===== src/rtl/vga_mem_fetch_pkg.sv =====
// Shared constants for the VGA frame-buffer fetch unit.
// Word/address widths, frame bases and raster limits.
package vga_mem_fetch_pkg;

    localparam int LOG_MEM     = 36;
    localparam int LOG_ADDR    = 19;
    localparam int FRAME0_BASE = 0;
    localparam int FRAME1_BASE = 153600;
    localparam int H_LIMIT     = 640;
    localparam int V_LIMIT     = 480;
    localparam int LINE_WORDS  = 320;

endpackage


===== src/rtl/vga_mem_fetch_if.sv =====
// Bundle of display, camera-writer and memory signals.
// The slave modport is the fetch unit, master is its environment.
interface vga_mem_fetch_if #(
    parameter int LOG_MEM  = 36,
    parameter int LOG_ADDR = 19
);

    logic                vga_flag;
    logic [9:0]          clocked_hcount;
    logic [9:0]          clocked_vcount;
    logic                frame_sel;
    logic                write_req;
    logic [LOG_ADDR-1:0] write_addr;
    logic [LOG_MEM-1:0]  write_data;
    logic                write_ack;
    logic [LOG_ADDR-1:0] mem_addr;
    logic                mem_we;
    logic [LOG_MEM-1:0]  mem_wdata;
    logic [LOG_MEM-1:0]  mem_rdata;
    logic [LOG_MEM-1:0]  vga_pixel;
    logic                done_vga;
    logic                overrun;

    modport slave (
        input  vga_flag, clocked_hcount, clocked_vcount, frame_sel,
        input  write_req, write_addr, write_data, mem_rdata,
        output write_ack, mem_addr, mem_we, mem_wdata,
        output vga_pixel, done_vga, overrun
    );

    modport master (
        output vga_flag, clocked_hcount, clocked_vcount, frame_sel,
        output write_req, write_addr, write_data, mem_rdata,
        input  write_ack, mem_addr, mem_we, mem_wdata,
        input  vga_pixel, done_vga, overrun
    );

endinterface


===== src/rtl/vga_mem_fetch_pipe.sv =====
// fetch_pipe: N-stage valid/data delay line.
// Data moves only alongside a valid beat; N=0 is a wire.
module fetch_pipe #(
    parameter int N = 2,
    parameter int W = 1
) (
    input  logic         clk_i,
    input  logic         rst_ni,
    input  logic         vld_i,
    input  logic [W-1:0] dat_i,
    output logic         vld_o,
    output logic [W-1:0] dat_o
);

    if (N == 0) begin : g_thru
        assign vld_o = vld_i;
        assign dat_o = dat_i;
    end else begin : g_regs
        logic [N-1:0] vld_q;
        logic [W-1:0] dat_q [N];

        // Shift valids every cycle, data only with its valid
        always_ff @(posedge clk_i or negedge rst_ni) begin
            if (!rst_ni) begin
                vld_q <= '0;
                for (int i = 0; i < N; i++) dat_q[i] <= '0;
            end else begin
                vld_q[0] <= vld_i;
                if (vld_i) dat_q[0] <= dat_i;
                for (int i = 1; i < N; i++) begin
                    vld_q[i] <= vld_q[i-1];
                    if (vld_q[i-1]) dat_q[i] <= dat_q[i-1];
                end
            end
        end

        assign vld_o = vld_q[N-1];
        assign dat_o = dat_q[N-1];
    end

endmodule


===== src/rtl/vga_mem_fetch.sv =====
// Frame-buffer arbiter: display pixel-pair reads win over camera
// writes; read data and write data are aligned to memory latency.
module vga_mem_fetch #(
    parameter int LOG_MEM     = vga_mem_fetch_pkg::LOG_MEM,
    parameter int LOG_ADDR    = vga_mem_fetch_pkg::LOG_ADDR,
    parameter int MEM_LATENCY = 2
) (
    input logic            clock,
    input logic            reset,
    vga_mem_fetch_if.slave bus
);

    import vga_mem_fetch_pkg::*;

    localparam logic [1:0] S_IDLE  = 2'd0;
    localparam logic [1:0] S_READ  = 2'd1;
    localparam logic [1:0] S_WRITE = 2'd2;

    logic [1:0]          state_q, state_d;
    logic                in_idle, rd_go, wr_go;
    logic                oob, frame_start;
    logic [LOG_ADDR-1:0] base_q, base_d, rd_addr, v_ext;
    logic [LOG_ADDR-1:0] mem_addr_q;
    logic                mem_we_q, ack_q, done_q, ovr_q;
    logic [LOG_MEM-1:0]  pix_q, wdata_q;
    logic                cap_vld, cap_oob, wd_vld;
    logic [LOG_MEM-1:0]  wd_dat;

    assign in_idle = (state_q == S_IDLE);
    assign oob = (bus.clocked_hcount >= 10'(H_LIMIT))
              || (bus.clocked_vcount >= 10'(V_LIMIT));
    assign frame_start = (bus.clocked_vcount == 10'd0)
                      && (bus.clocked_hcount < 10'd2);

    // Next state: reads beat writes; a write held off by a read goes next
    always_comb begin
        state_d = S_IDLE;
        unique case (state_q)
            S_IDLE: begin
                if (bus.vga_flag)       state_d = S_READ;
                else if (bus.write_req) state_d = S_WRITE;
            end
            S_READ:  if (bus.write_req) state_d = S_WRITE;
            default: state_d = S_IDLE;
        endcase
    end

    assign rd_go = (state_d == S_READ);
    assign wr_go = (state_d == S_WRITE);

    // Buffer choice only changes at the top-left pixel of a frame
    always_comb begin
        base_d = base_q;
        if (rd_go && frame_start)
            base_d = bus.frame_sel ? LOG_ADDR'(FRAME1_BASE)
                                   : LOG_ADDR'(FRAME0_BASE);
    end

    assign v_ext   = LOG_ADDR'(bus.clocked_vcount);
    assign rd_addr = base_d + (v_ext << 8) + (v_ext << 6)
                   + LOG_ADDR'(bus.clocked_hcount[9:1]);

    // Arbiter state and memory command registers
    always_ff @(posedge clock or negedge reset) begin
        if (!reset) begin
            state_q    <= S_IDLE;
            base_q     <= '0;
            mem_addr_q <= '0;
            mem_we_q   <= 1'b0;
            ack_q      <= 1'b0;
            ovr_q      <= 1'b0;
        end else begin
            state_q  <= state_d;
            base_q   <= base_d;
            mem_we_q <= wr_go;
            ack_q    <= wr_go;
            if (wr_go)
                mem_addr_q <= bus.write_addr;
            else if (rd_go && !oob)
                mem_addr_q <= rd_addr;
            ovr_q <= ovr_q | (bus.vga_flag & ~in_idle);
        end
    end

    fetch_pipe #(.N(MEM_LATENCY + 1), .W(1)) u_rd_pipe (
        .clk_i  (clock),
        .rst_ni (reset),
        .vld_i  (rd_go),
        .dat_i  (oob),
        .vld_o  (cap_vld),
        .dat_o  (cap_oob)
    );

    fetch_pipe #(.N(MEM_LATENCY), .W(LOG_MEM)) u_wd_pipe (
        .clk_i  (clock),
        .rst_ni (reset),
        .vld_i  (wr_go),
        .dat_i  (bus.write_data),
        .vld_o  (wd_vld),
        .dat_o  (wd_dat)
    );

    // Capture returning read data and present delayed write data
    always_ff @(posedge clock or negedge reset) begin
        if (!reset) begin
            pix_q   <= '0;
            done_q  <= 1'b0;
            wdata_q <= '0;
        end else begin
            done_q <= cap_vld;
            if (cap_vld) pix_q <= cap_oob ? '0 : bus.mem_rdata;
            if (wd_vld) wdata_q <= wd_dat;
        end
    end

    assign bus.mem_addr  = mem_addr_q;
    assign bus.mem_we    = mem_we_q;
    assign bus.write_ack = ack_q;
    assign bus.mem_wdata = wdata_q;
    assign bus.vga_pixel = pix_q;
    assign bus.done_vga  = done_q;
    assign bus.overrun   = ovr_q;

endmodule

===== src/flat_wrapper.sv =====
// flat-port wrapper written by rule: the top's interface ports become plain ports
module vga_mem_fetch_flat import vga_mem_fetch_pkg::*;
#(
    parameter int LOG_MEM     = vga_mem_fetch_pkg::LOG_MEM,
    parameter int LOG_ADDR    = vga_mem_fetch_pkg::LOG_ADDR,
    parameter int MEM_LATENCY = 2
)
  (clock, reset, bus_vga_flag, bus_clocked_hcount, bus_clocked_vcount, bus_frame_sel, bus_write_req, bus_write_addr, bus_write_data, bus_mem_rdata, bus_write_ack, bus_mem_addr, bus_mem_we, bus_mem_wdata, bus_vga_pixel, bus_done_vga, bus_overrun);
  vga_mem_fetch_if #(.LOG_MEM(LOG_MEM), .LOG_ADDR(LOG_ADDR)) bus_i ();
  input logic clock;
  input logic reset;
  input wire logic [$bits(bus_i.vga_flag)-1:0] bus_vga_flag;
  input wire logic [$bits(bus_i.clocked_hcount)-1:0] bus_clocked_hcount;
  input wire logic [$bits(bus_i.clocked_vcount)-1:0] bus_clocked_vcount;
  input wire logic [$bits(bus_i.frame_sel)-1:0] bus_frame_sel;
  input wire logic [$bits(bus_i.write_req)-1:0] bus_write_req;
  input wire logic [$bits(bus_i.write_addr)-1:0] bus_write_addr;
  input wire logic [$bits(bus_i.write_data)-1:0] bus_write_data;
  input wire logic [$bits(bus_i.mem_rdata)-1:0] bus_mem_rdata;
  output wire logic [$bits(bus_i.write_ack)-1:0] bus_write_ack;
  output wire logic [$bits(bus_i.mem_addr)-1:0] bus_mem_addr;
  output wire logic [$bits(bus_i.mem_we)-1:0] bus_mem_we;
  output wire logic [$bits(bus_i.mem_wdata)-1:0] bus_mem_wdata;
  output wire logic [$bits(bus_i.vga_pixel)-1:0] bus_vga_pixel;
  output wire logic [$bits(bus_i.done_vga)-1:0] bus_done_vga;
  output wire logic [$bits(bus_i.overrun)-1:0] bus_overrun;
  assign bus_i.vga_flag = bus_vga_flag;
  assign bus_i.clocked_hcount = bus_clocked_hcount;
  assign bus_i.clocked_vcount = bus_clocked_vcount;
  assign bus_i.frame_sel = bus_frame_sel;
  assign bus_i.write_req = bus_write_req;
  assign bus_i.write_addr = bus_write_addr;
  assign bus_i.write_data = bus_write_data;
  assign bus_i.mem_rdata = bus_mem_rdata;
  assign bus_write_ack = bus_i.write_ack;
  assign bus_mem_addr = bus_i.mem_addr;
  assign bus_mem_we = bus_i.mem_we;
  assign bus_mem_wdata = bus_i.mem_wdata;
  assign bus_vga_pixel = bus_i.vga_pixel;
  assign bus_done_vga = bus_i.done_vga;
  assign bus_overrun = bus_i.overrun;
  vga_mem_fetch #(.LOG_MEM(LOG_MEM), .LOG_ADDR(LOG_ADDR), .MEM_LATENCY(MEM_LATENCY)) u_core (.clock(clock), .reset(reset), .bus(bus_i));
endmodule

===== config.mk =====
export PLATFORM = asap7
export DESIGN_NAME = vga_mem_fetch_flat
export DESIGN_NICKNAME = d
export VERILOG_FILES = /design/src/rtl/vga_mem_fetch_pkg.sv /design/src/rtl/vga_mem_fetch_if.sv /design/src/rtl/vga_mem_fetch_pipe.sv /design/src/rtl/vga_mem_fetch.sv /design/src/flat_wrapper.sv
export SDC_FILE = /design/constraint.sdc
export NUM_CORES = 1
export LEC_CHECK = 0
export BUFFER_PORTS_ARGS = -buffer_cell BUFx2_ASAP7_75t_R
export CORE_ASPECT_RATIO = 1.25
export CORE_MARGIN = 1
export CORE_UTILIZATION = 52
export CORNER = BC
export CTS_BUF_LIST = BUFx4_ASAP7_75t_R BUFx8_ASAP7_75t_R
export CTS_CLUSTER_SIZE = 28
export DETAILED_ROUTE_END_ITERATION = 16
export PLACE_DENSITY = 0.8
export SYNTH_ARGS = -nofsm -noshare
export SYNTH_HDL_FRONTEND = slang
export SYNTH_SLANG_ARGS = --single-unit

===== constraint.sdc =====
# times in ps, capacitances in fF
create_clock -name clock -period 480 [get_ports clock]
set_clock_uncertainty 10 [all_clocks]
set_input_delay 96 -clock clock [delete_from_list [all_inputs] [get_ports clock]]
set_output_delay 96 -clock clock [all_outputs]
set_load 2 [all_outputs]

===== asap7_excerpts/config.mk =====
# Some lines of asap7/config.mk
# The design's config.mk overrides what is set with ?=.
export DONT_USE_CELLS          = *x1p*_ASAP7* *xp*_ASAP7*
export DONT_USE_CELLS          += SDF* ICG*
export MIN_ROUTING_LAYER       ?= M2
export MIN_CLK_ROUTING_LAYER   ?= M4
export MAX_ROUTING_LAYER       ?= M7

===== asap7_excerpts/tech.lef =====
# Some lines of asap7/lef/asap7_tech_1x_201209.lef
LAYER M1
  TYPE ROUTING ;
  DIRECTION VERTICAL ;
  PITCH 0.036 ;
  WIDTH 0.018 ;
END M1
LAYER M2
  TYPE ROUTING ;
  DIRECTION HORIZONTAL ;
  WIDTH 0.018 ;
  PITCH 0.045 0.036 ;
END M2
LAYER M3
  TYPE ROUTING ;
  DIRECTION VERTICAL ;
  PITCH 0.036 ;
  WIDTH 0.018 ;
END M3
LAYER M4
  TYPE ROUTING ;
  DIRECTION HORIZONTAL ;
  PITCH 0.048 ;
  WIDTH 0.024 ;
END M4
LAYER M5
  TYPE ROUTING ;
  DIRECTION VERTICAL ;
  PITCH 0.048 ;
  WIDTH 0.024 ;
END M5
LAYER M6
  TYPE ROUTING ;
  DIRECTION HORIZONTAL ;
  PITCH 0.064 ;
  WIDTH 0.032 ;
END M6
LAYER M7
  TYPE ROUTING ;
  DIRECTION VERTICAL ;
  PITCH 0.064 ;
  WIDTH 0.032 ;
  TYPE ROUTING ;
  DIRECTION VERTICAL ;
END M7
# Some lines of asap7/lef/asap7sc7p5t_28_R_1x_220121a.lef
SITE asap7sc7p5t
  CLASS CORE ;
  SIZE 0.054 BY 0.270 ;
END asap7sc7p5t

===== asap7_excerpts/setRC.tcl =====
# Some lines of asap7/setRC.tcl
# kohm/um and fF/um, for estimates until the routed wires are extracted.
set_layer_rc -layer M2 -resistance 4.62311E-02 -capacitance 1.84542E-01
set_layer_rc -layer M3 -resistance 3.63251E-02 -capacitance 1.53955E-01
set_layer_rc -layer M4 -resistance 2.03083E-02 -capacitance 1.89434E-01
set_layer_rc -layer M5 -resistance 1.93005E-02 -capacitance 1.71593E-01
set_layer_rc -layer M6 -resistance 1.18619E-02 -capacitance 1.76146E-01
set_layer_rc -layer M7 -resistance 1.25311E-02 -capacitance 1.47030E-01
set_wire_rc -signal -resistance 3.23151E-02 -capacitance 1.73323E-01
set_wire_rc -clock -resistance 5.13971E-02 -capacitance 1.44549E-01

===== asap7_excerpts/cells.lib =====
/* Parts of the Liberty data used for synthesis and timing (excerpt, values as in the source). It
   holds, for a selection of cell families, the type with the most total area after synthesis of run
   1. It also covers part of the worst setup path after layout of run 1. Delay tables are given for
   some arcs of that path. Of an arc's conditions, only those that set its delay on the path are
   kept. The other tables are samples, cut to their first index points. Units and nominal
   conditions, the same in each file, are given once. Other cells, attributes and tables are
   omitted. */
/* asap7/lib/NLDM/asap7sc7p5t_AO_RVT_FF_nldm_211120.lib.gz */
library (asap7sc7p5t_AO_RVT_FF_nldm_211120) {
  delay_model : table_lookup;
  capacitive_load_unit (1,ff);
  leakage_power_unit : "1pW";
  time_unit : "1ps";
  voltage_unit : "1V";
  nom_temperature : 0;
  nom_voltage : 0.77;
  operating_conditions (PVT_0P77V_0C) {
    process : 1;
    temperature : 0;
    voltage : 0.77;
  }
  cell (AO22x1_ASAP7_75t_R) {
    area : 0.13122;
    leakage_power () {
      value : 71.8776;
    }
    pin (Y) {
      direction : output;
      function : "(A1 * A2) + (B1 * B2)";
    }
    pin (A1) {
      direction : input;
      capacitance : 0.415121;
      rise_capacitance : 0.415121;
      fall_capacitance : 0.414887;
    }
    pin (A2) {
      direction : input;
      capacitance : 0.451093;
      rise_capacitance : 0.445555;
      fall_capacitance : 0.451093;
    }
    pin (B1) {
      direction : input;
      capacitance : 0.439486;
      rise_capacitance : 0.439486;
      fall_capacitance : 0.434294;
    }
    pin (B2) {
      direction : input;
      capacitance : 0.466129;
      rise_capacitance : 0.466129;
      fall_capacitance : 0.465552;
    }
  }
}
/* asap7/lib/NLDM/asap7sc7p5t_INVBUF_RVT_FF_nldm_220122.lib.gz */
library (asap7sc7p5t_INVBUF_RVT_FF_nldm_211120) {
  cell (INVx1_ASAP7_75t_R) {
    area : 0.04374;
    leakage_power () {
      value : 32.6162;
    }
    pin (Y) {
      direction : output;
      function : "!A";
    }
    pin (A) {
      direction : input;
      capacitance : 0.683716;
      rise_capacitance : 0.683678;
      fall_capacitance : 0.683716;
    }
  }
}
/* asap7/lib/NLDM/asap7sc7p5t_OA_RVT_FF_nldm_211120.lib.gz */
library (asap7sc7p5t_OA_RVT_FF_nldm_211120) {
  lu_table_template (delay_template_7x7_x1) {
    variable_1 : input_net_transition;
    variable_2 : total_output_net_capacitance;
  }
  power_lut_template (power_template_7x7_x1) {
    variable_1 : input_transition_time;
    variable_2 : total_output_net_capacitance;
  }
  cell (OA211x2_ASAP7_75t_R) {
    area : 0.11664;
    pin (Y) {
      direction : output;
      function : "(A1 * B * C) + (A2 * B * C)";
      timing () {
        related_pin : "C";
        timing_sense : positive_unate;
        timing_type : combinational;
        when : "(A1 * A2 * B)";
        cell_fall (delay_template_7x7_x1) {
          index_1 ("5, 10, 20, 40, 80, 160, 320");
          index_2 ("1.44, 2.88, 5.76, 11.52, 23.04, 46.08, 92.16");
          values ( \
            "27.1437, 30.0481, 34.6625, 42.3958, 56.3538, 83.3534, 137.074", \
            "28.6706, 31.5883, 36.2155, 43.9349, 57.895, 84.929, 138.605", \
            "31.9513, 34.8739, 39.486, 47.2416, 61.2327, 88.2592, 141.959", \
            "39.046, 41.9706, 46.5695, 54.2892, 68.2576, 95.2904, 148.977", \
            "51.105, 54.2167, 59.0118, 66.8086, 80.8461, 107.709, 161.442", \
            "68.6112, 72.0345, 77.2663, 85.5249, 99.8177, 126.838, 180.398", \
            "94.7547, 98.6063, 104.514, 113.382, 128.08, 155.176, 208.584" \
          );
        }
      }
    }
    pin (A1) {
      direction : input;
      capacitance : 0.541166;
      rise_capacitance : 0.536639;
      fall_capacitance : 0.541166;
    }
    pin (A2) {
      direction : input;
      capacitance : 0.570419;
      rise_capacitance : 0.570067;
      fall_capacitance : 0.570419;
    }
    pin (B) {
      direction : input;
      capacitance : 0.437017;
      rise_capacitance : 0.437017;
      fall_capacitance : 0.430291;
    }
    pin (C) {
      direction : input;
      capacitance : 0.447261;
      rise_capacitance : 0.447261;
      fall_capacitance : 0.439142;
    }
  }
  cell (OA21x2_ASAP7_75t_R) {
    area : 0.10206;
    leakage_power () {
      value : 118.393;
    }
    pin (Y) {
      direction : output;
      function : "(A1 * B) + (A2 * B)";
      internal_power () {
        related_pin : "B";
        when : "(!A1 * A2)";
        rise_power (power_template_7x7_x1) {
          index_1 ("5, 10, 20");
          index_2 ("1.44, 2.88");
          values ( \
            "0.2211, 0.231332", \
            "0.215092, 0.224645", \
            "0.210249, 0.217085" \
          );
        }
      }
    }
    pin (A1) {
      direction : input;
      capacitance : 0.618357;
      rise_capacitance : 0.61012;
      fall_capacitance : 0.618357;
    }
    pin (A2) {
      direction : input;
      capacitance : 0.64849;
      rise_capacitance : 0.64849;
      fall_capacitance : 0.648421;
    }
    pin (B) {
      direction : input;
      capacitance : 0.636321;
      rise_capacitance : 0.636321;
      fall_capacitance : 0.629252;
    }
  }
}
/* asap7/lib/NLDM/asap7sc7p5t_SIMPLE_RVT_FF_nldm_211120.lib.gz */
library (asap7sc7p5t_SIMPLE_RVT_FF_nldm_250407) {
  lu_table_template (delay_template_7x7) {
    variable_1 : input_net_transition;
    variable_2 : total_output_net_capacitance;
  }
  cell (MAJx2_ASAP7_75t_R) {
    area : 0.13122;
    pin (Y) {
      direction : output;
      function : "(A * B) + (A * C) + (B * C)";
      timing () {
        related_pin : "B";
        timing_sense : positive_unate;
        timing_type : combinational;
        when : "(A * !C)";
        cell_fall (delay_template_7x7) {
          index_1 ("5, 10, 20, 40, 80, 160, 320");
          index_2 ("1.44, 2.88, 5.76, 11.52, 23.04, 46.08, 92.16");
          values ( \
            "20.6641, 23.2118, 27.4094, 34.7, 48.392, 75.2803, 128.835", \
            "21.975, 24.509, 28.7122, 36.0337, 49.7144, 76.5936, 130.14", \
            "24.8985, 27.4267, 31.6241, 38.954, 52.6431, 79.5298, 133.087", \
            "30.1929, 32.8111, 37.0681, 44.4185, 58.119, 84.9988, 138.556", \
            "37.7032, 40.4115, 44.7647, 52.2444, 66.1229, 93.0891, 146.668", \
            "48.5327, 51.4472, 56.0533, 63.6954, 77.4913, 104.493, 158.136", \
            "64.5807, 67.9243, 72.9921, 80.8974, 94.8624, 121.74, 175.431" \
          );
        }
      }
    }
    pin (A) {
      direction : input;
      capacitance : 0.660089;
      rise_capacitance : 0.660089;
      fall_capacitance : 0.659783;
    }
    pin (B) {
      direction : input;
      capacitance : 1.2507;
      rise_capacitance : 1.23965;
      fall_capacitance : 1.2507;
    }
    pin (C) {
      direction : input;
      capacitance : 1.07706;
      rise_capacitance : 1.07451;
      fall_capacitance : 1.07706;
    }
  }
  cell (NAND2x1_ASAP7_75t_R) {
    area : 0.08748;
    cell_leakage_power : 73.0228;
    leakage_power () {
      value : 73.0228;
    }
    pin (Y) {
      direction : output;
      function : "(!A) + (!B)";
    }
    pin (A) {
      direction : input;
      capacitance : 1.07898;
      rise_capacitance : 1.07898;
      fall_capacitance : 1.04531;
    }
    pin (B) {
      direction : input;
      capacitance : 1.08055;
      rise_capacitance : 1.07894;
      fall_capacitance : 1.08055;
    }
  }
}
/* asap7/lib/NLDM/asap7sc7p5t_SEQ_RVT_FF_nldm_220123.lib */
library (asap7sc7p5t_SEQ_RVT_FF_nldm_220123) {
  power_lut_template (passive_power_template_7x1) {
    variable_1 : input_transition_time;
  }
  cell (DFFASRHQNx1_ASAP7_75t_R) {
    area : 0.37908;
    leakage_power () {
      value : 190.671;
    }
    pin (QN) {
      direction : output;
      function : "IQN";
    }
    pin (CLK) {
      direction : input;
      capacitance : 0.503152;
      rise_capacitance : 0.503152;
      fall_capacitance : 0.502958;
      internal_power () {
        when : "(!D * !RESETN * !SETN * !QN)";
        rise_power (passive_power_template_7x1) {
          index_1 ("5, 10");
          values ( \
            "0.3345, 0.32966" \
          );
        }
      }
    }
    pin (D) {
      direction : input;
      capacitance : 0.623429;
      rise_capacitance : 0.623429;
      fall_capacitance : 0.620511;
    }
    pin (RESETN) {
      direction : input;
      capacitance : 0.802909;
      rise_capacitance : 0.802909;
      fall_capacitance : 0.800303;
    }
    pin (SETN) {
      direction : input;
      capacitance : 1.16446;
      rise_capacitance : 1.16211;
      fall_capacitance : 1.16446;
    }
    ff (IQN,IQNN) {
      clear : "!SETN";
      clocked_on : "CLK";
      next_state : "!D";
      preset : "!RESETN";
    }
  }
}

* Word-level counts from Yosys, hierarchy flattened *
Index checks and enable logic that the tools add are counted.
W data, S select, Z words.

word-level totals
  bits in registers = 195
  latch bits = 0
  RAM bits = 0
  ROM bits = 0
  bits of input ports = 116
  logic and storage cells = 43
  memories kept = 0

cells by class
  add/subtract/negate cells = 3
  multiply operators = 0
  div/mod/pow operators = 0
  order comparisons = 3
  equal/unequal tests = 3
  shifts and indexed selects = 0
  multiplexer cells = 8
  bitwise gates (word level) = 3
  reductions and logical operators = 8

operator list
  kind                    count
  $mux W19                3
  $mux W36                1
  $add A19 B16 Y19        1
  $add A19 B18 Y19        1
  $add A19 B9 Y19         1
  $mux W18                1
  $ge A10 B10 Y1 const B  1
  $ge A10 B9 Y1 const B   1
  $logic_not A10 Y1       1
  $lt A10 B2 Y1 const B   1
  $eq A2 B1 Y1 const B    2
  $mux W2                 2
  $pmux W2 S2             1
  $logic_and A1 B1 Y1     3
  $eq A2 B2 Y1 const B    1
  $logic_not A2 Y1        1
  $reduce_bool A2 Y1      1
  $and A1 B1 Y1           1
  $logic_not A1 Y1        1
  $logic_or A1 B1 Y1      1
  $not A1 Y1              1
  $or A1 B1 Y1            1

* Logic depth before layout (Yosys ltp) *
Gate-level depths: netlist of run 1.

  word-level depth = 11
  mapped depth = 18
  mapped depth without buffers = 17

* Modules after synthesis *
From an unflattened synthesis of run 1, not the netlist that was laid out.

unflattened totals
  cell total of the unflattened synthesis = 1061
  area total of the unflattened synthesis = 152.405 µm²

by module, submodules not included
  module                         instances  cells each  area each (µm²)  seq. area each (µm²)
  vga_mem_fetch                  1          736         99.742           43.215
  fetch_pipe (u_core.u_wd_pipe)  1          308         49.426           28.052
  fetch_pipe (u_core.u_rd_pipe)  1          17          3.237            2.274

* Worst setup path before layout of run 1 *
OpenSTA, ideal clock, no wires.

  path kind = input -> register
  from = in bus_clocked_hcount[3]
  to = reg u_core.mem_addr_q[16], in the netlist u_core.bus.mem_addr[16]
  setup time = 14.7 ps
  arrival = 472.2 ps
  data required time = 455.3 ps
  path slack = -16.9 ps
  stages on the path = 16
  buffers on the path = 1
  cells stage by stage = BUFx4f -> OR4x1 -> OR3x1 -> NOR2x1 -> OR2x2 -> FAx1 -> INVx1 -> OR3x1 -> MAJx2 -> AND3x1 -> AO21x1 -> OR2x2 -> OR3x1 -> OA211x2 -> XOR2x2 -> OA21x2

between the ends
  longest elaborated chain between the ends = 9

ends and longest elaborated chain
  element                 line                 RTL
  start: declaration      flat_wrapper.sv:13   input wire logic [$bits(bus_i.clocked_hcount)-1:0] bus_clocked_hcount;
  $lt A10 B2 Y1           vga_mem_fetch.sv:33  && (bus.clocked_hcount < 10'd2);
  $logic_and A1 B1 Y1     vga_mem_fetch.sv:33
  $logic_and A1 B1 Y1     vga_mem_fetch.sv:54  if (rd_go && frame_start)
  $mux W19                vga_mem_fetch.sv:54
  $add A19 B18 Y19        vga_mem_fetch.sv:60  assign rd_addr = base_d + (v_ext << 8) + (v_ext << 6)
  $add A19 B16 Y19        vga_mem_fetch.sv:60
  $add A19 B9 Y19         vga_mem_fetch.sv:61  + LOG_ADDR'(bus.clocked_hcount[9:1]);
  $mux W19                vga_mem_fetch.sv:79  else if (rd_go && !oob)
  $mux W19                vga_mem_fetch.sv:77  if (wr_go)
  end signal: assignment  vga_mem_fetch.sv:78  mem_addr_q <= bus.write_addr;
  end signal: assignment  vga_mem_fetch.sv:80  mem_addr_q <= rd_addr;
  end: declaration        vga_mem_fetch.sv:23  logic [LOG_ADDR-1:0] mem_addr_q;

Several ways; a longest one is shown, not always the timed one. The select of a mux whose other input is x is not followed.
A chain may end at the register's enable or synchronous reset.

* Worst setup path in the final report of run 1 *
  from = in bus_clocked_vcount[1]
  to = reg u_core.mem_addr_q[16], in the netlist u_core.bus.mem_addr[16]

between the ends
  longest elaborated chain between the ends = 9

ends and longest elaborated chain
  element              line                 RTL
  start: declaration   flat_wrapper.sv:14   input wire logic [$bits(bus_i.clocked_vcount)-1:0] bus_clocked_vcount;
  $logic_not A10 Y1    vga_mem_fetch.sv:32  assign frame_start = (bus.clocked_vcount == 10'd0)
  $logic_and A1 B1 Y1  vga_mem_fetch.sv:33
  $logic_and A1 B1 Y1  vga_mem_fetch.sv:54
  $mux W19             vga_mem_fetch.sv:54
  $add A19 B18 Y19     vga_mem_fetch.sv:60
  $add A19 B16 Y19     vga_mem_fetch.sv:60
  $add A19 B9 Y19      vga_mem_fetch.sv:61
  $mux W19             vga_mem_fetch.sv:79
  $mux W19             vga_mem_fetch.sv:77

Several ways; a longest one is shown, not always the timed one. The select of a mux whose other input is x is not followed.

* Use of the excerpt's cells after synthesis of run 1 *
instances and area
  cell                           count  area of all instances (µm²)
  DFFASRHQNx1                    192    72.783
  OA21x2                         89     9.083
  NAND2x1                        99     8.661
  INVx1                          184    8.048
  AO22x1                         41     5.380
  MAJx2                          14     1.837
  OA211x2                        9      1.050
  types not in the excerpt (33)  320    34.321
  all cells                      948    141.164

* Cell delays on the worst setup path of the routed design of run 1 *
Loads are pin plus wire capacitance. Wire resistance can move a delay away from a plain table lookup.

start of the path
  path kind = input -> register
  arrival at the input port = 96.0 ps

arcs
  cell     timing arc  edges       wire delay to the input (ps)  slew at the input (ps)  output load (fF)  cell delay (ps)
  BUFx2    A->Y        fall->fall  0.0                           0.1                     1.78              12.3
  OR4x1    D->Y        fall->fall  0.2                           7.9                     0.98              27.0
  OR4x1    D->Y        fall->fall  0.1                           11.2                    3.66              36.1
  NOR2x2   A->Y        fall->rise  0.2                           25.5                    3.98              14.2
  OR2x2    A->Y        rise->rise  0.4                           17.9                    2.96              20.6
  FAx1     A->CON      rise->fall  0.2                           12.4                    2.33              19.5
  FAx1     B->CON      fall->rise  0.1                           31.6                    2.68              33.2
  FAx1     CON->SN     rise->fall  0.0                           49.2                    1.57              19.5
  OR3x1    C->Y        fall->fall  0.1                           36.2                    2.60              30.4
  MAJx2    B->Y        fall->fall  0.2                           18.7                    2.76              26.7
  AND3x1   A->Y        fall->fall  0.2                           13.1                    0.67              12.5
  AO21x1   B->Y        fall->fall  0.0                           5.9                     1.38              17.1
  OR2x2    B->Y        fall->fall  0.1                           10.4                    1.57              18.0
  OR3x1    A->Y        fall->fall  0.2                           8.6                     0.49              18.1
  OA211x2  C->Y        fall->fall  0.0                           7.2                     1.74              28.3
  XOR2x2   A->Y        fall->rise  0.3                           12.1                    1.26              25.1
  OA21x2   A2->Y       rise->rise  0.2                           8.4                     0.74              14.9

end of the path
  arrival = 472.2 ps
  data required time = 513.5 ps
  path slack = 41.3 ps

==> impl_results.rst, run 1 <==
.. list-table::
   :header-rows: 1

   * - Metric
     - Value
   * - Measured slew at the worst slew-check pin
     - around 190 ps
   * - Average instance area after synthesis
     - 0.149 µm²
   * - Tot GR Track Use
     - 0.0969
   * - Part of the power in combinational logic
     - 0.342
   * - Post-CTS setup-driven buffer insertion count
     - 0
   * - Start of the worst register-to-register path
     - u_core.state_q[0]
   * - Number of global-route vias before repair
     - roughly 9.0k
   * - Vertical extent of the die
     - about 20 µm
   * - Placement-stage cell area
     - around 170 µm²
   * - Residual overflow from global routing
     - 0
   * - I/O pin count
     - 211
   * - Initial detailed-routing violation count
     - 204
   * - Internal power
     - roughly 1.2 mW
   * - YS warnings
     - 1
   * - Switching power as a share of total power
     - 0.326
   * - Remaining DRCs
     - 0
   * - Static leakage power
     - 86.8 nW
   * - Leading cell types in the layout, fill and taps excluded
     - 208 x BUFx2_ASAP7_75t_R, 192 x DFFASRHQNx1_ASAP7_75t_R, 192 x TIEHIx1_ASAP7_75t_R
   * - Cell area after synthesis
     - about 140 µm²
   * - Clock Path Buffers
     - 2
   * - Total number of nets in the final design
     - between 1.5k and 2k
   * - Floorplan die area
     - ~340 µm²
   * - Die outline width
     - about 17 µm
   * - Length in cells of the worst reg-to-reg path
     - 15
   * - Number of buffers inserted during clock tree synthesis
     - 17
   * - Crit path max fanout
     - 4
   * - Arrival time at the worst endpoint
     - roughly 470 ps
   * - Count of input and output buffers
     - around 210
   * - Proportion of synthesized chip area in sequential cells
     - 0.516
   * - Detail Route M4 WL
     - about 230 µm
   * - Register bit total from synthesis
     - 192
   * - Library cells used by synthesis
     - 40
   * - Post-DP HPWL
     - roughly 2.1 mm
   * - Classification of the worst-slack hold path
     - reg -> reg
   * - Hold path startpoint
     - u_core.u_rd_pipe.g_regs.vld_q[1]
   * - Setup repair after global routing missed its margin
     - false
   * - CTS Hold Bufs
     - 0
   * - Largest net degree at the start of global routing
     - 118
   * - Final design instance area without fill
     - between 150 and 200 µm²
   * - Post-detailed-route via-to-cell ratio
     - 6.23
   * - Capture instance of the worst register-to-register path
     - u_core.bus.mem_addr[16]
   * - Clock tree from TritonCTS
     - built
   * - Shortest clock period the worst path allows after layout
     - 439 ps
   * - Clock Power Share
     - 0.234
   * - Number of iterations in the first detailed-routing pass
     - 4
   * - M3 wire length
     - approximately 1.4 mm
   * - Wire length on M2
     - between 800 and 900 µm
   * - Hold Path Stages
     - 1
   * - Routed WL per cell
     - approximately 1.8 µm
   * - Latest clock arrival within the worst-skew pair
     - around 60 ps
   * - Part of the total power dissipated in sequential elements
     - 0.424
   * - H-tree level count
     - 4
   * - Number of failing setup endpoints in the final timing report
     - 0
   * - Diode insertion count for antenna repair
     - 0
   * - WL final
     - 2.70 mm
   * - Final Max Slew Viols
     - 0
   * - Final standard cell utilization of the core
     - 0.659
   * - PD cells
     - between 10000 and 15000 mW/mm²
   * - Worst Setup Path Type
     - in -> reg
   * - Headroom to the max-slew limit
     - 0.413
   * - Status
     - finished, final reports clean
   * - Sinks on the clock net
     - approximately 190
   * - FMAX
     - roughly 2.3 GHz
   * - Starting density of the core
     - 0.531
   * - CP Data Required Time
     - a little over 500 ps
   * - CTS resizes
     - 0
   * - Vias after detailed routing
     - 9485
   * - Crit path launch type
     - input pin
   * - Number of rows in the core area
     - 67
   * - Reported max-cap violation count
     - 0
   * - Root buffer cell
     - BUFx4_ASAP7_75t_R
   * - Proportion of layout cells with a drive suffix above 1
     - 0.362
   * - Clock-pin slew reported for the worst setup and hold paths after clock tree synthesis
     - between 15 and 20 ps
   * - Area of the core
     - ~270 µm²
   * - Leading cell type in the layout, fill and taps excluded
     - BUFx2_ASAP7_75t_R
   * - Cells after Synth
     - ~950
   * - Number of failing hold endpoints at the final stage
     - 0
   * - Reg-to-reg slack, setup
     - 43 ps
   * - Worst Setup End Kind
     - flip-flop
   * - Area growth from synthesis to final layout
     - 24.0%
   * - Max VDD drop
     - 3350 µV
   * - Global-route wire length before repair
     - between 4 and 5 mm
   * - Share of the cycle needed by the critical path after routing
     - 0.914
   * - P_sw
     - 582 µW
   * - Hold worst-path end
     - u_core.u_rd_pipe.g_regs.vld_q[2]
   * - Count of nets left with antenna violations after detail routing
     - 0
   * - Final weighted congestion in routability-driven placement
     - 0.584
## cells by family after synthesis
logic type	Yosys count	synth area share
and+or+nand+nor	230	0.147
adders and majority gates	26	0.0304
buffers and inverters	225	0.0799
other	1	0.000310
AOI/OAI and AO/OA	226	0.172
DFF	192	0.516
xor gates and xnor gates	48	0.0551
## Yosys cell counts, drive strengths merged
master	n	area, µm²
DFFASRHQN	192	72.8
TIEHI	1	0.0437
NAND3	2	0.452
AND4	6	0.627
AOI21	8	0.933
AO21	64	5.64
AND2	33	2.89
NAND2	99	8.66
OA31	1	0.219
NOR2	47	4.11
AOI211	2	0.350
OAI22	3	0.437
OA22	2	0.292
OAI21	4	0.467
MAJ	14	1.84
AND3	9	0.802
XOR2	16	2.57
OR4	12	1.24
OR2	8	0.700
OR3	14	1.25
AO22	41	5.38
OA33	1	0.146
INV	184	8.05
AO221	1	0.146
BUF	41	3.24
XNOR2	32	5.21
AO32	1	0.117
OA21	89	9.08
FA	12	2.45
OA211	9	1.05
## cell type report
type                            instances  area, µm²
Clock inverter                         11       1.39
Tap cell                              134       3.91
Tie cell                              192       8.40
Inverter                              184       8.06
Timing Repair Buffer                  259       20.0
Multi-Input combinational cell        530       57.1
Clock buffer                           20       3.43
Sequential cell                       192       72.8
Fill cell                            1357       90.6
## state kept, by name, summed over array words and instances, names as in the netlist, 2 cells and up
signal / cells
u_core.u_wd_pipe.g_regs.dat_q: 36
u_core.u_rd_pipe.g_regs.vld_q: 2
u_core.base_q: 19
u_core.bus.mem_wdata: 36
u_core.bus.vga_pixel: 36
u_core.u_wd_pipe.dat_o: 36
u_core.bus.mem_addr: 19
u_core.u_rd_pipe.g_regs.dat_q: 2
u_core.u_wd_pipe.g_regs.vld_q: 2
## how the worst max path moves through the flow
stage / start / slack (ps) / cells after the start / end
floorplan: bus_clocked_hcount[3] / -2 / 16 / u_core.bus.mem_addr[16]
global placement: bus_clocked_vcount[1] / -14 / 16 / u_core.bus.mem_addr[16]
detailed placement: bus_clocked_vcount[1] / -17 / 16 / u_core.bus.mem_addr[16]
CTS: u_core.state_q[0] / 43 / 15 / u_core.bus.mem_addr[16]
global route: u_core.state_q[0] / 30 / 15 / u_core.bus.mem_addr[16]
finish: bus_clocked_vcount[1] / 41 / 16 / u_core.bus.mem_addr[16]
## metrics by stage
step	total power [mW]	std cells	hold WS [ps]	worst slack [ps]	setup TNS, ps
2_1_floorplan	1.20	1139	26.3	-1.73	-1.73
3_3_place_gp	1.37	1490	26.6	-14.2	-48.6
3_5_place_dp	1.38	1490	27.5	-16.9	-73.6
4_1_cts	1.79	1521	23.5	43.0	0
5_1_grt	1.84	1522	24.8	30.3	0
6_report	1.78	1522	23.1	41.3	0
## metal layers
metal	vias up	part of all wire	GRT usage
M7	-	0	0
M6	0	0	0
M5	0	0.072	0.0435
M4	167	0.083	0.0247
M3	541	0.52	0.206
M2	5150	0.33	0.201
M1	3627	-	-
## power by group through the flow
stage	logic (mW)	clock network (mW)	registers (mW)
final	0.610	0.418	0.756
after global routing	0.639	0.438	0.763
after CTS	0.611	0.421	0.758
after detailed placement	0.608	0	0.770
after global placement	0.603	0	0.768
after floorplan	0.443	0	0.760
## worst max-delay path: stages
cell	delay (ps)
BUFx2_ASAP7_75t_R	12
OR4x1_ASAP7_75t_R	27
OR4x1_ASAP7_75t_R	36
NOR2x2_ASAP7_75t_R	14
OR2x2_ASAP7_75t_R	21
FAx1_ASAP7_75t_R	19
FAx1_ASAP7_75t_R	53
OR3x1_ASAP7_75t_R	30
MAJx2_ASAP7_75t_R	27
AND3x1_ASAP7_75t_R	12
AO21x1_ASAP7_75t_R	17
OR2x2_ASAP7_75t_R	18
OR3x1_ASAP7_75t_R	18
OA211x2_ASAP7_75t_R	28
XOR2x2_ASAP7_75t_R	25
OA21x2_ASAP7_75t_R	15
No activity file was read; power rests on OpenSTA's default activity.
==> inputs of run 2 (changes only) <==
--- a/config.mk
+++ b/config.mk
@@ -8,7 +8,7 @@
 export BUFFER_PORTS_ARGS = -buffer_cell BUFx2_ASAP7_75t_R
 export CORE_ASPECT_RATIO = 1.25
 export CORE_MARGIN = 1
-export CORE_UTILIZATION = 52
+export CORE_UTILIZATION = 55
 export CORNER = BC
 export CTS_BUF_LIST = BUFx4_ASAP7_75t_R BUFx8_ASAP7_75t_R
 export CTS_CLUSTER_SIZE = 28
==> constraint.sdc (replaced) <==
# times in ps, capacitances in fF
create_clock -name clock -period 545 [get_ports clock]
set_clock_uncertainty 10 [all_clocks]
set_input_delay 109 -clock clock [delete_from_list [all_inputs] [get_ports clock]]
set_output_delay 109 -clock clock [all_outputs]
set_load 2 [all_outputs]
==> run 2 against run 1 <==
  * Cell count fell by 2.6%
  * Worst hold slack got worse by 0.35 ps
  * Sequential cell count did not move
  * Critical endpoint unchanged
==> impl_results.rst, run 2 (synthesis gave the netlist of run 1 again) <==
.. list-table::
   :header-rows: 1

   * - Metric
     - Value
   * - Status
     - finished, final reports clean
   * - Area of the core
     - 254 µm² (-4.4%)
   * - Crit path max fanout
     - 5 (+1)
   * - Tot GR Track Use
     - 0.0995 (+0.00256)
   * - Max VDD drop
     - 2750 µV (-18%)
   * - Setup repair after global routing missed its margin
     - false
   * - PD cells
     - 9030 mW/mm² (-11%)
   * - Arrival time at the worst endpoint
     - 504 ps (+31 ps)
   * - Residual overflow from global routing
     - 0 (unchanged)
   * - Total number of nets in the final design
     - 1466 (-2.5%)
   * - Proportion of layout cells with a drive suffix above 1
     - 0.343 (-0.0182)
   * - Clock tree from TritonCTS
     - built
   * - Sinks on the clock net
     - 192 (unchanged)
   * - Clock-pin slew reported for the worst setup and hold paths after clock tree synthesis
     - 14 ps (-2 ps)
   * - Final Max Slew Viols
     - 0 (unchanged)
   * - Die outline width
     - 16.3 µm (-2.4%)
   * - Hold WS
     - 22.8 ps (-0.355 ps)
   * - Number of iterations in the first detailed-routing pass
     - 3 (-1)
   * - WL final
     - 2.63 mm (-2.8%)
   * - Number of buffers inserted during clock tree synthesis
     - 17 (unchanged)
   * - Initial detailed-routing violation count
     - 250 (+23%)
   * - Multi-input logic area
     - 57.1 µm² (-0.13%)
   * - Static leakage power
     - 83.3 nW (-4.0%)
   * - FMAX
     - 2.13 GHz
   * - Final setup TNS
     - 0 ps (unchanged)
   * - M3 wire length
     - 1.33 mm (-4.9%)
   * - Reported max-cap violation count
     - 0 (unchanged)
   * - Vertical extent of the die
     - 19.9 µm (-2.5%)
   * - Latest clock arrival within the worst-skew pair
     - 62 ps (+2 ps)
   * - Number of global-route vias before repair
     - 8865 (-0.99%)
   * - Final weighted congestion in routability-driven placement
     - 0.558 (-4.4%)
   * - Number of failing hold endpoints at the final stage
     - 0 (unchanged)
   * - Worst Setup Path Type
     - in -> reg
   * - Number of rows in the core area
     - 66 (-1.5%)
   * - Fillers
     - 1352 (-0.37%)
   * - Post-DP HPWL
     - 1.98 mm (-4.9%)
   * - CTS resizes
     - 0 (unchanged)
   * - Shortest clock period the worst path allows after layout
     - approximately 470 ps
   * - Classification of the worst-slack hold path
     - reg -> reg
   * - Flip-flop and latch area
     - 72.8 µm² (unchanged)
   * - Clock Path Buffers
     - 2 (unchanged)
   * - CP Data Required Time
     - 578 ps (+65 ps)
   * - Uppermost layer routed
     - M5
   * - Measured slew at the worst slew-check pin
     - 228 ps (+40.2 ps)
   * - Number of failing setup endpoints in the final timing report
     - 0 (unchanged)
   * - Global-route wire length before repair
     - 4.17 mm (-2.7%)
   * - Post-detailed-route via-to-cell ratio
     - 6.26 (+0.52%)
   * - I/O pin count
     - 211 (unchanged)
   * - Worst Setup End Kind
     - flip-flop
   * - Vias after detailed routing
     - 9290 (-2.1%)
   * - Detail Route M4 WL
     - 262 µm (+16%)
   * - Starting density of the core
     - 0.556 (+0.0244)
   * - Largest net degree at the start of global routing
     - 87 (-26%)
   * - CTS Hold Bufs
     - 0 (unchanged)
   * - Share of the cycle needed by the critical path after routing
     - 0.863
   * - Routed WL per cell
     - 1.77 µm (-0.22%)
   * - Diode insertion count for antenna repair
     - 0 (unchanged)
   * - Wire length on M2
     - 858 µm (-2.8%)
   * - Remaining DRCs
     - 0 (unchanged)
   * - Post-CTS setup-driven buffer insertion count
     - 0 (unchanged)
   * - Count of input and output buffers
     - 209 (unchanged)
   * - H-tree level count
     - 4 (unchanged)
   * - Leading cell types in the layout, fill and taps excluded
     - 208 x BUFx2_ASAP7_75t_R, 192 x DFFASRHQNx1_ASAP7_75t_R, 192 x TIEHIx1_ASAP7_75t_R
   * - Leading cell type in the layout, fill and taps excluded
     - BUFx2_ASAP7_75t_R
   * - Floorplan die area
     - 325 µm² (-4.9%)
   * - Headroom to the max-slew limit
     - 0.288 (-0.126)
   * - Count of nets left with antenna violations after detail routing
     - 0 (unchanged)
   * - Root buffer cell
     - BUFx4_ASAP7_75t_R
   * - Area growth from synthesis to final layout
     - 21.4%
   * - Crit path launch type
     - input pin
[run 2: report_power, final]
group	switching, mW	internal, mW	total, mW
sequential	0.0642	0.603	0.667
clock	0.192	0.171	0.363
combinational	0.250	0.267	0.518
[run 2: path summary, 6_finish.rpt]
path                                             startpoint                           endpoint  slack [ps]  depth (start not counted)
hold / removal             u_core.u_rd_pipe.g_regs.vld_q[1]   u_core.u_rd_pipe.g_regs.vld_q[2]          23                          1
setup / recovery                      bus_clocked_vcount[5]            u_core.bus.mem_addr[16]          75                         16
setup reg to reg                          u_core.state_q[0]            u_core.bus.mem_addr[16]          91                         15
max in group asynchronous                             reset  u_core.u_wd_pipe.g_regs.dat_q[42]         336                          2
hold reg to reg            u_core.u_rd_pipe.g_regs.vld_q[1]   u_core.u_rd_pipe.g_regs.vld_q[2]          23                          1
min in group asynchronous                             reset  u_core.u_wd_pipe.g_regs.dat_q[61]          55                          1
[run 2: worst max-delay path: stages]
cell,delay [ps]
BUFx2_ASAP7_75t_R,17
OR4x1_ASAP7_75t_R,27
OR4x1_ASAP7_75t_R,34
NOR2x1_ASAP7_75t_R,23
OR2x2_ASAP7_75t_R,23
FAx1_ASAP7_75t_R,20
FAx1_ASAP7_75t_R,53
OR3x1_ASAP7_75t_R,30
MAJx2_ASAP7_75t_R,26
AND3x1_ASAP7_75t_R,15
AO21x1_ASAP7_75t_R,18
OR2x2_ASAP7_75t_R,19
OR3x1_ASAP7_75t_R,20
OA211x2_ASAP7_75t_R,27
XOR2x2_ASAP7_75t_R,25
OA21x2_ASAP7_75t_R,14
[run 2: layer usage]
layer / up-vias / GRT usage
M2: 5026 / 0.214
M5: 0 / 0.0414
M4: 151 / 0.0287
M1: 3552 / -
M3: 561 / 0.205
M6: 0 / 0
M7: - / 0
[run 2: area by class of cell]
cell class | count | area share
Timing Repair Buffer | 221 | 0.0959
Tie cell | 192 | 0.0490
Inverter | 184 | 0.0471
Tap cell | 132 | 0.0225
Multi-Input combinational cell | 530 | 0.333
Clock inverter | 12 | 0.00817
Sequential cell | 192 | 0.425
Clock buffer | 20 | 0.0196
[run 2: stage by stage]
stage / cells / instance area (µm²) / power (mW) / utilization / setup slack, ps
CTS: 1483 / 171 / 1.56 / 0.674 / 76.0
floorplan: 1139 / 150 / 1.06 / - / 35.1
global route: 1483 / 171 / 1.60 / 0.674 / 67.2
detailed placement: 1451 / 167 / 1.20 / 0.656 / 17.1
finish: 1483 / 171 / 1.55 / 0.674 / 74.7
global placement: 1451 / 167 / 1.19 / 0.656 / 19.7
==> inputs of run 3 (changes only) <==
--- a/config.mk
+++ b/config.mk
@@ -14,6 +14,7 @@
 export CTS_CLUSTER_SIZE = 28
 export DETAILED_ROUTE_END_ITERATION = 16
 export PLACE_DENSITY = 0.8
+export REMOVE_ABC_BUFFERS = 1
 export SYNTH_ARGS = -nofsm -noshare
 export SYNTH_HDL_FRONTEND = slang
 export SYNTH_SLANG_ARGS = --single-unit
==> run 3 against run 2 <==
  * Maximum frequency shrank 0.79%
  * Routed wire length grew 0.99%
  * Design area shrank 0.21%
  * Critical path depth is the same
  * Global-route usage grew 0.16 points
  * Via count grew 0.30%
  * Sequential cell count is the same
  * Count of clock-buffer cells in the layout shrank 1
  * Total power shrank 0.51%
  * Critical endpoint unchanged
  * Highest routed layer unchanged
==> impl_results.rst, run 3 (synthesis gave the netlist of run 1 again) <==
.. list-table::
   :header-rows: 1

   * - Metric
     - Value
   * - Status
     - finished, final reports clean
   * - Vertical extent of the die
     - 19.9 µm (unchanged)
   * - Uppermost layer routed
     - M5
   * - Die outline width
     - 16.3 µm (unchanged)
   * - Wire length on M2
     - 878 µm (+2.3%)
   * - Crit path max fanout
     - 5 (unchanged)
   * - Clock Path Buffers
     - 2 (unchanged)
   * - Length in cells of the worst reg-to-reg path
     - 15 (unchanged)
   * - Final worst slack
     - 70.9 ps (-3.76 ps)
   * - Post-DP HPWL
     - 2.00 mm (+0.74%)
   * - Vias after detailed routing
     - 9318 (+0.30%)
   * - Post-CTS setup-driven buffer insertion count
     - 0 (unchanged)
   * - Start of the worst register-to-register path
     - u_core.state_q[0]
   * - Latest clock arrival within the worst-skew pair
     - 61 ps (about the same)
   * - Leading cell types in the layout, fill and taps excluded
     - 208 x BUFx2_ASAP7_75t_R, 192 x DFFASRHQNx1_ASAP7_75t_R, 192 x TIEHIx1_ASAP7_75t_R
   * - Hold WS
     - 23.9 ps (+1.13 ps)
   * - Count of nets left with antenna violations after detail routing
     - 0 (unchanged)
   * - Setup repair after global routing missed its margin
     - false
   * - Post-detailed-route via-to-cell ratio
     - 6.28 (+0.23%)
   * - Max VDD drop
     - 3050 µV (+11%)
   * - Remaining DRCs
     - 0 (unchanged)
   * - Number of iterations in the first detailed-routing pass
     - 3 (unchanged)
   * - Capture instance of the worst register-to-register path
     - u_core.bus.mem_addr[16]
   * - Number of failing setup endpoints in the final timing report
     - 0 (unchanged)
   * - Final weighted congestion in routability-driven placement
     - 0.563 (+0.93%)
   * - Detail Route M4 WL
     - 243 µm (-7.3%)
   * - Total number of nets in the final design
     - 1468 (+0.14%)
   * - Final Max Slew Viols
     - 0 (unchanged)
   * - Tot GR Track Use
     - 0.101 (+0.00155)
   * - Clock-pin slew reported for the worst setup and hold paths after clock tree synthesis
     - 15 ps (about the same)
   * - Timing startpoint of the critical path
     - bus_clocked_vcount[5]
   * - Arrival time at the worst endpoint
     - 506 ps (+3 ps)
   * - Pre-CTS worst setup slack
     - 15.7 ps (-1.37 ps)
   * - Worst Setup End Kind
     - flip-flop
   * - Residual overflow from global routing
     - 0 (unchanged)
   * - FMAX
     - 2.11 GHz (-0.79%)
   * - Starting density of the core
     - 0.556 (unchanged)
   * - Number of buffers inserted during clock tree synthesis
     - 17 (unchanged)
   * - CP Data Required Time
     - 577 ps (about the same)
   * - Sinks on the clock net
     - 192 (unchanged)
   * - Area of the core
     - 254 µm² (unchanged)
   * - Crit path launch type
     - input pin
   * - Leading cell type in the layout, fill and taps excluded
     - BUFx2_ASAP7_75t_R
   * - Count of input and output buffers
     - 209 (unchanged)
   * - Share of the cycle needed by the critical path after routing
     - 0.870 (+0.00689)
   * - Root buffer cell
     - BUFx4_ASAP7_75t_R
   * - Area growth from synthesis to final layout
     - 21.1%
   * - Headroom to the max-slew limit
     - 0.374 (+0.0869)
   * - Measured slew at the worst slew-check pin
     - 200 ps (-27.8 ps)
   * - Worst setup path end
     - u_core.bus.mem_addr[16]
   * - Final standard cell utilization of the core
     - 0.673 (-0.00143)
   * - Number of instances in the placed design
     - 1453 (+0.14%)
   * - H-tree level count
     - 4 (unchanged)
   * - Routed WL per cell
     - 1.79 µm (+0.92%)
   * - CTS Hold Bufs
     - 0 (unchanged)
   * - Post-layout instance count excluding filler cells
     - 1484 (+0.067%)
   * - I/O pin count
     - 211 (unchanged)
   * - M3 wire length
     - 1.36 mm (+2.2%)
   * - Clock tree from TritonCTS
     - built
   * - Number of rows in the core area
     - 66 (unchanged)
   * - Number of global-route vias before repair
     - 9030 (+1.9%)
   * - Floorplan die area
     - 325 µm² (unchanged)
   * - Global-route wire length before repair
     - 4.25 mm (+2.0%)
   * - Initial detailed-routing violation count
     - 111 (-56%)
   * - Final setup TNS
     - 0 ps (unchanged)
   * - Number of failing hold endpoints at the final stage
     - 0 (unchanged)
   * - Largest net degree at the start of global routing
     - 104 (+20%)
   * - Shortest clock period the worst path allows after layout
     - 474 ps (+3.76 ps)
   * - Reported max-cap violation count
     - 0 (unchanged)
   * - Reg-to-reg slack, setup
     - 87 ps (-4 ps)
   * - Proportion of layout cells with a drive suffix above 1
     - 0.344 (+0.000486)
   * - PD cells
     - 9010 mW/mm² (-0.30%)
   * - WL final
     - 2.66 mm (+0.99%)
   * - Static leakage power
     - 83.4 nW (about the same)
   * - Worst Setup Path Type
     - in -> reg
   * - CTS resizes
     - 0 (unchanged)
   * - Diode insertion count for antenna repair
     - 0 (unchanged)
   * - Classification of the worst-slack hold path
     - reg -> reg
run 3: final cells by class:
| cell class | count | area (µm²) |
|---|---|---|
| clock inverter | 12 | 1.04 |
| tap | 132 | 3.85 |
| multi-input combinational | 530 | 57.1 |
| sequential | 192 | 72.8 |
| timing repair buffer | 223 | 16.6 |
| fill | 1344 | 83.1 |
| clock buffer | 19 | 3.18 |
| inverter | 184 | 8.08 |
| tie | 192 | 8.40 |
run 3: routing by layer:
metal  track usage  vias up
M7               0        -
M6               0        0
M5          0.0382        0
M4          0.0281      146
M3           0.214      544
M2           0.215     5072
M1               -     3556
run 3: where the power goes:
group          total, mW  switching [mW]  internal (mW)
clock              0.355           0.192          0.163
combinational      0.516           0.250          0.266
sequential         0.669          0.0662          0.603
total               1.54           0.508           1.03
run 3: worst max-delay path, cell delays in order:
cell and delay [ps]:
BUFx2_ASAP7_75t_R 17, OR4x1_ASAP7_75t_R 28, OR4x1_ASAP7_75t_R 35, NOR2x1_ASAP7_75t_R 24
OR2x2_ASAP7_75t_R 23, FAx1_ASAP7_75t_R 66, INVx1_ASAP7_75t_R 11, OR3x1_ASAP7_75t_R 27
MAJx2_ASAP7_75t_R 26, AND3x1_ASAP7_75t_R 14, AO21x1_ASAP7_75t_R 18, OR2x2_ASAP7_75t_R 19
OR3x1_ASAP7_75t_R 19, OA211x2_ASAP7_75t_R 27, XOR2x2_ASAP7_75t_R 25, OA21x2_ASAP7_75t_R 15
run 3: how the worst min path moves through the flow:
stage	start	end	slack (ps)	cells after the start
3_5_place_dp	u_core.u_rd_pipe.g_regs.vld_q[1]	u_core.u_rd_pipe.g_regs.vld_q[2]	27	1
3_3_place_gp	u_core.u_rd_pipe.g_regs.vld_q[1]	u_core.u_rd_pipe.g_regs.vld_q[2]	27	1
5_1_grt	u_core.u_rd_pipe.g_regs.vld_q[1]	u_core.u_rd_pipe.g_regs.vld_q[2]	26	1
2_1_floorplan	u_core.u_rd_pipe.g_regs.vld_q[1]	u_core.u_rd_pipe.g_regs.vld_q[2]	26	1
4_1_cts	u_core.u_rd_pipe.g_regs.vld_q[1]	u_core.u_rd_pipe.g_regs.vld_q[2]	24	1
6_report	u_core.u_rd_pipe.g_regs.vld_q[1]	u_core.u_rd_pipe.g_regs.vld_q[2]	24	1
run 3: through the flow:
step | cell area [µm²] | total power, mW
floorplan | 146 | 1.06
global placement | 167 | 1.19
detailed placement | 167 | 1.20
CTS | 171 | 1.55
global route | 171 | 1.59
finish | 171 | 1.54
